--- config.mk ---
export PLATFORM = ihp-sg13g2
export DESIGN_NAME = mrnaiso_sequencer
export DESIGN_NICKNAME = d
export VERILOG_FILES = /design/src/rtl/mrnaiso_pkg.sv /design/src/rtl/mrnaiso_tick_gen.sv /design/src/rtl/mrnaiso_sequencer.sv
export SDC_FILE = /design/constraint.sdc
export NUM_CORES = 1
export LEC_CHECK = 0
export ABC_AREA = 1
export BUFFER_PORTS_ARGS = -buffer_cell sg13g2_buf_2
export CAP_MARGIN = 20
export CORE_MARGIN = 22
export CORE_UTILIZATION = 40
export DETAILED_ROUTE_END_ITERATION = 8
export PLACE_DENSITY_LB_ADDON = 0.08
export REMOVE_ABC_BUFFERS = 1
export SYNTH_ARGS = -nofsm -noshare
export SYNTH_HDL_FRONTEND = slang
export SYNTH_SLANG_ARGS = --single-unit
--- constraint.sdc ---
create_clock -name clk -period 1.75 [get_ports clk]
set_input_delay 0.2625 -clock clk [delete_from_list [all_inputs] [get_ports clk]]
set_output_delay 0.2625 -clock clk [all_outputs]
set_load 0.02 [all_outputs]
--- src/rtl/mrnaiso_pkg.sv ---
// Shared definitions for the mRNA isolation sequencer: state encoding,
// valve bit map, peristaltic pump phase table and the per-state valve pattern.
package mrnaiso_pkg;

  typedef enum logic [3:0] {
    ST_IDLE       = 4'd0,
    ST_LOAD_CELLS = 4'd1,
    ST_LOAD_BEADS = 4'd2,
    ST_LYSIS      = 4'd3,
    ST_MIX        = 4'd4,
    ST_SEPARATE   = 4'd5,
    ST_WASTE      = 4'd6,
    ST_COLLECT    = 4'd7
  } state_t;

  localparam int NUM_VALVES  = 13;
  localparam int V_COLLECT   = 0;
  localparam int V_LYSIS_IN  = 1;
  localparam int V_LYSIS_OUT = 2;
  localparam int V_PUSH      = 3;
  localparam int V_PUMP1     = 4;
  localparam int V_PUMP2     = 5;
  localparam int V_PUMP3     = 6;
  localparam int V_SEP       = 7;
  localparam int V_SIEVE     = 8;
  localparam int V_WASTE     = 9;
  localparam int V_BEADS     = 10;
  localparam int V_CELLS_IN  = 11;
  localparam int V_CELLS_OUT = 12;

  // Pump valves {pump3, pump2, pump1}; 1 = closed. Six-phase peristaltic wave.
  localparam int NUM_PHASES = 6;
  localparam logic [2:0] PUMP_PHASE [NUM_PHASES] = '{
    3'b001, 3'b011, 3'b010, 3'b110, 3'b100, 3'b101
  };

  // Valve drive for a given state; everything not opened stays pressurised.
  function automatic logic [NUM_VALVES-1:0] valve_pattern(input state_t s,
                                                          input logic [2:0] phase);
    logic [NUM_VALVES-1:0] v;
    v = '1;
    case (s)
      ST_LOAD_CELLS: begin
        v[V_CELLS_IN]  = 1'b0;
        v[V_CELLS_OUT] = 1'b0;
      end
      ST_LOAD_BEADS: v[V_BEADS] = 1'b0;
      ST_LYSIS: begin
        v[V_LYSIS_IN]  = 1'b0;
        v[V_LYSIS_OUT] = 1'b0;
      end
      ST_MIX:      v[V_PUMP3:V_PUMP1] = PUMP_PHASE[phase];
      ST_SEPARATE: v[V_SEP] = 1'b0;
      ST_WASTE: begin
        v[V_WASTE] = 1'b0;
        v[V_PUSH]  = 1'b0;
      end
      ST_COLLECT: begin
        v[V_COLLECT] = 1'b0;
        v[V_PUSH]    = 1'b0;
      end
      default: ;
    endcase
    return v;
  endfunction

endpackage

--- src/rtl/mrnaiso_tick_gen.sv ---
// Prescaler: emits a one-cycle tick every TICK_DIV clocks; synchronous clear
// restarts the count so every state begins on a fresh tick boundary.
module mrnaiso_tick_gen #(
  parameter int TICK_DIV = 1000
) (
  input  logic clk,
  input  logic rst_n,
  input  logic clear,
  output logic tick
);

  localparam logic [15:0] CNT_LAST = 16'(TICK_DIV - 1);

  logic [15:0] cnt;

  assign tick = (cnt == CNT_LAST);

  // Count clocks, wrapping on the tick cycle or restarting on clear.
  // NOTE: an asynchronous reset belongs in the sensitivity list; the reset branch must come first.
  always_ff @(posedge clk or negedge rst_n) begin
    if (!rst_n) begin
      cnt <= '0;
    end else if (clear || tick) begin
      cnt <= '0;
    end else begin
      cnt <= cnt + 16'd1;
    end
  end

endmodule

--- src/rtl/mrnaiso_sequencer.sv ---
// Fixed-order mRNA isolation sequencer: walks LOAD_CELLS..COLLECT on prescaled
// ticks, driving the control valves, with abort and a completion pulse.
module mrnaiso_sequencer
  import mrnaiso_pkg::*;
#(
  parameter int TICK_DIV   = 1000,
  parameter int STEP_TICKS = 16,
  parameter int MIX_CYCLES = 8
) (
  input  logic        clk,
  input  logic        rst_n,
  input  logic        start,
  input  logic        abort,
  output logic [12:0] valve_ctrl,
  output logic [3:0]  step,
  output logic        busy,
  output logic        done
);

  localparam logic [15:0] STEP_LAST = 16'(STEP_TICKS - 1);
  localparam logic [15:0] MIX_LAST  = 16'(NUM_PHASES * MIX_CYCLES - 1);
  localparam logic [2:0]  PH_LAST   = 3'(NUM_PHASES - 1);

  state_t      state_q, state_d;
  logic [15:0] tick_cnt_q, tick_cnt_d;
  logic [2:0]  phase_q, phase_d;
  logic [12:0] valve_d;
  logic        done_d;
  logic        tick, expire, clear;

  mrnaiso_tick_gen #(.TICK_DIV(TICK_DIV)) u_tick_gen (
    .clk   (clk),
    .rst_n (rst_n),
    .clear (clear),
    .tick  (tick)
  );

  // The tick counter is only compared for equality; leaving the state stops it.
  assign expire = tick && (tick_cnt_q == ((state_q == ST_MIX) ? MIX_LAST : STEP_LAST));
  // Any state change (and all of IDLE) restarts prescaler, tick count and phase.
  assign clear  = (state_d != state_q) || (state_q == ST_IDLE);

  // State, tick counter and pump phase registers.
  // NOTE: sequential state uses non-blocking assignments so all registers update together.
  always_ff @(posedge clk or negedge rst_n) begin
    if (!rst_n) begin
      state_q    <= ST_IDLE;
      tick_cnt_q <= '0;
      phase_q    <= '0;
    end else begin
      state_q    <= state_d;
      tick_cnt_q <= tick_cnt_d;
      phase_q    <= phase_d;
    end
  end

  // Next state: start from IDLE, abort beats expiry, strict encoding order.
  // NOTE: every always_comb output gets a default first so no latch is inferred.
  always_comb begin
    state_d    = state_q;
    tick_cnt_d = tick_cnt_q;
    phase_d    = phase_q;
    case (state_q)
      ST_IDLE: if (start && !abort) state_d = ST_LOAD_CELLS;
      default: begin
        if (abort) begin
          state_d = ST_IDLE;
        end else if (expire) begin
          state_d = (state_q == ST_COLLECT) ? ST_IDLE : state_t'(state_q + 4'd1);
        end
      end
    endcase
    if (clear) begin
      tick_cnt_d = '0;
      phase_d    = '0;
    end else if (tick) begin
      tick_cnt_d = tick_cnt_q + 16'd1;
      if (state_q == ST_MIX) phase_d = (phase_q == PH_LAST) ? 3'd0 : phase_q + 3'd1;
    end
  end

  // Registered outputs are computed from the next state so they move with it.
  always_comb begin
    valve_d = valve_pattern(state_d, phase_d);
    done_d  = (state_q == ST_COLLECT) && expire && !abort;
  end

  // Output registers.
  always_ff @(posedge clk or negedge rst_n) begin
    if (!rst_n) begin
      valve_ctrl <= 13'h1FFF;
      done       <= 1'b0;
    end else begin
      valve_ctrl <= valve_d;
      done       <= done_d;
    end
  end

  assign step = state_q;
  assign busy = (state_q != ST_IDLE);

endmodule
==> metrics.md, run 1 <==
| Metric | Value |
|---|---|
| CTS Sinks | 50 |
| Ratio of cells with drive above 1 in the final layout | 16.12% |
| Post-CTS Hold Fix Bufs | 0 |
| Sequential fraction of the synthesis area | 52.98% |
| Vias in the first global route | 2131 |
| Nets | 366 |
| Vias per cell | 5.544 |
| Slew HR | 88.35% |
| Tmin final | 1.610 ns |
| CTS Buf Count | 9 |
| Reg-to-Reg Start | step[2] |
| Critical Path Sink Type | register |
| Rows | 28 |
| Area occupied by multi-input gates | 1876 µm² |
| Worst skew pair latency | 0.24 ns |
| Hold EP | done |
| Layout area overhead | 10.75% |
| Worst flop-to-flop path endpoint | valve_ctrl[7] |
| Synth Area per Inst | 14.77 µm² |
| WP data arrival | 1.70 ns |
| Final period util | 92.00% |
| Synth top area share | 52.98% |
| Hold path cells | 2 |
| FILL cells | 709 |
| Worst EP required | 1.84 ns |
| CTS Root Cell | buf_4 |
| Synth warn | 1 |
| Yosys top cell by area | dfrbpq_1 |
| Outcome | complete, no violations |
| Gate Count Post-Synth | 313 |
| Max-fanout violation count | 0 |
| Largest fanout on the critical path | 4 |
| Largest net degree at the start of global routing | 9 |
| Most common cell in the netlist | nor2_1 |
| H-Tree Depth | 3 |
| Worst r2r path cells | 11 |
| Initial antenna violation count | 0 |
| Synthesized flop and latch total | 50 |
| TritonCTS clock tree | built |
| Hold wc startpoint | abort |
| Grt ovf | 0 |
| Via Count | 2029 |
| Die H | 151.5 µm |
| Post-Syn Area | 4623 µm² |
| IO Pins | 23 |
| CORE AREA | 11330 µm² |
| # port buffers | 21 |
| Final instance area | 5120 µm² |
| # diodes | 0 |
| HPWL after DPL | 5.826 mm |
| Synth cell count leaders | 67 x nor2_1, 50 x dfrbpq_1, 45 x inv_1 |
| Fin. max-slew vios | 0 |
| DRT antenna net count | 0 |
| Worst path cell trace | inv_1 > nor2_1 > nand2_1 > xnor2_1 > nor2_1 > nand3_1 > o21ai_1 > nand3_1 > nor2_2 > inv_1 > nor3_1 |
| Final worst slack | 0.1400 ns |
| Slowest stage delay, CP | 0.21 ns |
| # Taps | 0 |
| Synth top area cells | dfrbpq_1 53%, nor2_1 11%, nor3_1 6.1% |
| Startpoint types | register |
| Initial Util | 40.81% |
| Die area | 22950 µm² |
| RePlAce Congestion | 0.4928 |
| CTS clk-pin slew, worst paths | 0.05 ns |
| Max cap viols | 0 |
| Post-place setup slack | 0.09368 ns |
| Crit Path Class | reg2reg |
| Reg area | 2449 µm² |
| Final WL | 7.484 mm |
| Die X | 151.5 µm |
| Hold Crit Class | in2reg |
| VDD IR max | 0.005731 V |
| WL/cell | 20.45 µm |
| DRT iter0 DRCs | 54 |
| PD cells | 403.2 nW/µm² |
| Max Fclk | 621.1 MHz |
| Final Hold Violating Endpoints | 0 |
| Main synth FF type | dfrbpq_1 |
| GRT Resource Usage Total | 4.693% |
| Leak Pwr | 398.4 nW |
| DP Area | 4901 µm² |
| Least-Margin Pin Slew | 0.2922 ns |
| Core Util, Final | 45.20% |
| DRT Pass-1 Iters | 4 |
| Clock buffer depth | 2 |
| Worst R2R Setup Slack | 0.14 ns |
| Slowest cell on the critical path | dfrbpq_1 |
| Final setup viols | 0 |
| Netlist cell types | 27 |
| Residual DRC | 0 |
| Skew final | 0.005975 ns |
| First-pass GRT wire length | 12.30 mm |
==> state kept, by name, indices dropped and copies added (netlist names) <==
signal          flops
valve_ctrl         10
tick_cnt_q         16
u_tick_gen.cnt     16
phase_q             3
step                4
done                1
==> power breakdown <==
part / total (mW) / switching (mW) / internal, mW
Clock: 0.453 / 0.253 / 0.200
Sequential: 1.55 / 0.00188 / 1.54
Combinational: 0.0662 / 0.0484 / 0.0178
Total: 2.06 / 0.303 / 1.76
==> cell type report <==
cell class                      instances  area share (%)
Clock inverter                          6          0.6378
Clock buffer                            9           2.551
Tie cell                                1          0.1417
Sequential cell                        50           47.84
Inverter                               48           5.209
Multi-Input combinational cell        209           36.64
Timing Repair Buffer                   43           6.981
==> worst max-delay path by stage <==
stage / start / to / slack, ns / cells past startpoint
after floorplan: step[2] / u_tick_gen.cnt[14] / 0.08 / 11
after global placement: u_tick_gen.cnt[0] / u_tick_gen.cnt[14] / 0.07 / 10
after detailed placement: u_tick_gen.cnt[0] / u_tick_gen.cnt[14] / 0.09 / 10
after CTS: u_tick_gen.cnt[0] / u_tick_gen.cnt[14] / 0.06 / 10
after global routing: u_tick_gen.cnt[11] / valve_ctrl[6] / -0.002 / 10
final: step[2] / valve_ctrl[7] / 0.14 / 11
==> worst max-delay path: cells and delay by family, from the launching register on <==
| family | cells | cell delay (ns) |
|---|---|---|
| XOR/XNOR | 1 | 0.13 |
| flip-flops | 1 | 0.21 |
| AO/OA/AOI/OAI | 1 | 0.16 |
| buffers and inverters | 2 | 0.17 |
| AND/OR/NAND/NOR | 7 | 0.80 |
==> layer usage <==
metal	vias up	wire [µm]	track usage, %
Metal1	1134	-	-
Metal2	883	4136	11.76
Metal3	12	3309	7.517
Metal4	0	38	0
Metal5	-	0	0
==> cell usage in the layout (no fill, tap or decap), drive strengths merged, types with 5 or more instances in the layout <==
| master | netlist | layout |
|---|---|---|
| nand2b | 5 | 5 |
| inv | 48 | 54 |
| nand2 | 38 | 38 |
| nor2 | 70 | 70 |
| nor2b | 8 | 8 |
| dfrbpq | 50 | 50 |
| a21oi | 9 | 9 |
| nand4 | 9 | 9 |
| buf | 5 | 52 |
| nor3 | 39 | 39 |
| nand3 | 15 | 15 |
==> cell families (layout without fill, tap and decap cells) <==
group                  after synthesis  in the layout  share of synthesized area [%]
XOR/XNOR                             3              3                         0.9419
other                                1              1                         0.1570
AO/OA/AOI/OAI                       14             14                          2.943
AND/OR/NAND/NOR                    192            192                          36.07
flip-flops                          50             50                          52.98
buffers and inverters               53            106                          6.907
==> metrics by stage <==
step                hold slack, ns   TNS (ns)  power (mW)  cells
global route                0.1615  -0.002239       2.135    366
floorplan                   0.2590          0       1.595    308
finish                      0.1838          0       2.065    366
global placement            0.2770          0       1.634    348
CTS                         0.1744          0       2.083    363
detailed placement          0.2767          0       1.635    348
==> timing repair <==
action / 4_1_cts / 5_1_grt
resized for setup: 0 / 8
setup buffers: 0 / 3
endpoints found under the setup margin: 0 / 20
hold endpoints to repair: 0 / 0
No activity file was read; power rests on OpenSTA's default activity.
==> run 2: changes to the inputs <==
Settings changed: CORE_ASPECT_RATIO set to 0.7, CTS_CLUSTER_DIAMETER set to 100.
==> metrics.md, run 2 (synthesis gave the netlist of run 1 again) <==
| Metric | Value |
|---|---|
| Outcome | complete, no violations |
| Setup TNS | 0 ns |
| IO Pins | 23 |
| Final period util | 90.90% |
| GRT Resource Usage Total | 4.799% |
| Critical Path Sink Type | register |
| # Taps | 0 |
| DRT iter0 DRCs | 101 |
| Rows | 23 |
| FILL cells | 697 |
| Final WL | 7.671 mm |
| Worst skew pair latency | 0.24 ns |
| VDD IR max | 0.005241 V |
| Worst EP required | 1.86 ns |
| Startpoint types | register |
| RePlAce Congestion | 0.4622 |
| Worst path cell trace | nand2_2 > nor2b_2 > nand2_1 > nor4_2 > nand2_1 > nor3_2 > nand2_2 > nor2_1 > nor2_1 > nor3_2 |
| WL/cell | 20.62 µm |
| Post-place setup slack | 0.05957 ns |
| Initial antenna violation count | 0 |
| CTS Root Cell | buf_4 |
| Least-Margin Pin Slew | 0.3147 ns |
| Residual DRC | 0 |
| Skew final | 0.006351 ns |
| Nets | 372 |
| CTS Sinks | 50 |
| CTS Buf Count | 9 |
| Leak Pwr | 383.8 nW |
| Final Hold Violating Endpoints | 0 |
| H-Tree Depth | 3 |
| Initial Util | 41.49% |
| Largest regs | tick_cnt_q x16, u_tick_gen.cnt x16, valve_ctrl x10 |
| Final worst slack | 0.1593 ns |
| WP data arrival | 1.70 ns |
| Fin. max-slew vios | 0 |
| Tmin final | 1.591 ns |
| DRT antenna net count | 0 |
| CORE AREA | 11140 µm² |
| CTS clk-pin slew, worst paths | 0.05 ns |
| DP Area | 4921 µm² |
| DRT Pass-1 Iters | 4 |
| TritonCTS clock tree | built |
| Hold Crit Class | in2reg |
| Vias in the first global route | 2231 |
| Ratio of cells with drive above 1 in the final layout | 16.67% |
| First-pass GRT wire length | 12.63 mm |
| Max-fanout violation count | 0 |
| # port buffers | 21 |
| Crit Path Class | reg2reg |
| Die area | 23100 µm² |
| HPWL after DPL | 5.873 mm |
| Largest net degree at the start of global routing | 9 |
| Clock buffer depth | 2 |
| Most common cell after layout, fill and taps aside | nor2_1 |
| Layout area overhead | 11.97% |
| Max cap viols | 0 |
| Largest fanout on the critical path | 7 |
| CP Buf/Inv Count | 0 |
| Post-CTS Hold Fix Bufs | 0 |
| Vias per cell | 5.653 |
| Slowest cell on the critical path | dfrbpq_1 |
| # diodes | 0 |
| Max Fclk | 628.6 MHz |
| Final instance area | 5176 µm² |
| Via Count | 2103 |
| Grt ovf | 0 |
| Commonest cells after routing, fill and taps aside | 63 x nor2_1, 50 x inv_1, 50 x dfrbpq_1 |
| Core Util, Final | 46.46% |
| PD cells | 399.8 nW/µm² |
| Die H | 133.9 µm |
| Slew HR | 87.45% |
| Final setup viols | 0 |
| Die X | 172.5 µm |
| CP top delay family | simple AND/OR/NAND/NOR gates |
| Total power | 2.070 mW |
| Slowest stage delay, CP | 0.21 ns |
[run 2: cell type report]
type	count	area, µm²	share of cell area (%)
inverter	48	268.5	5.188
timing repair buffer	49	397.4	7.676
tie	1	7.258	0.1402
sequential	50	2449	47.32
clock inverter	6	32.66	0.6309
multi-input combinational	209	1891	36.52
clock buffer	9	130.6	2.524
[run 2: stage by stage]
stage,hold WS (ns),cells
after floorplan,0.2590,308
after global placement,0.2763,351
after detailed placement,0.2809,351
after CTS,0.1567,366
after global routing,0.1503,372
final,0.1712,372
[run 2: worst paths after layout]
| kind | startpoint | to | slack (ns) | depth (start not counted) |
|---|---|---|---|---|
| setup / recovery | u_tick_gen.cnt[0] | u_tick_gen.cnt[13] | 0.16 | 10 |
| hold / removal | abort | done | 0.17 | 2 |
| setup reg to reg | u_tick_gen.cnt[0] | u_tick_gen.cnt[13] | 0.16 | 10 |
| hold reg to reg | u_tick_gen.cnt[0] | u_tick_gen.cnt[0] | 0.29 | 1 |
| max in group asynchronous | rst_n | u_tick_gen.cnt[5] | 0.99 | 3 |
| min in group asynchronous | rst_n | tick_cnt_q[1] | 0.21 | 1 |
[run 2: per-layer routing]
| metal | wire length [µm] | part of all wire [%] | track usage (%) | vias to the layer above |
|---|---|---|---|---|
| Metal2 | 3740 | 49 | 10.76 | 944 |
| Metal3 | 3897 | 51 | 8.639 | 12 |
| Metal5 | 0 | 0 | 0 | - |
| Metal4 | 33 | 0.43 | 0 | 0 |
| Metal1 | - | - | - | 1147 |
[run 2: worst reg2reg max path: cells and delay by family (launching register included)]
kind          cells  stage delay, ns
simple gates     10            1.27
flops             1            0.21
[run 2: repair_timing]
action	in CTS	in global routing
resized for setup	0	12
setup buffers	0	6
setup endpoints to repair	0	26
[run 2: report_power, final]
part | internal [mW] | total [mW] | switching [mW]
logic | 0.0179 | 0.0676 | 0.0497
registers | 1.54 | 1.55 | 0.00224
clock network | 0.200 | 0.456 | 0.256
total | 1.76 | 2.07 | 0.308
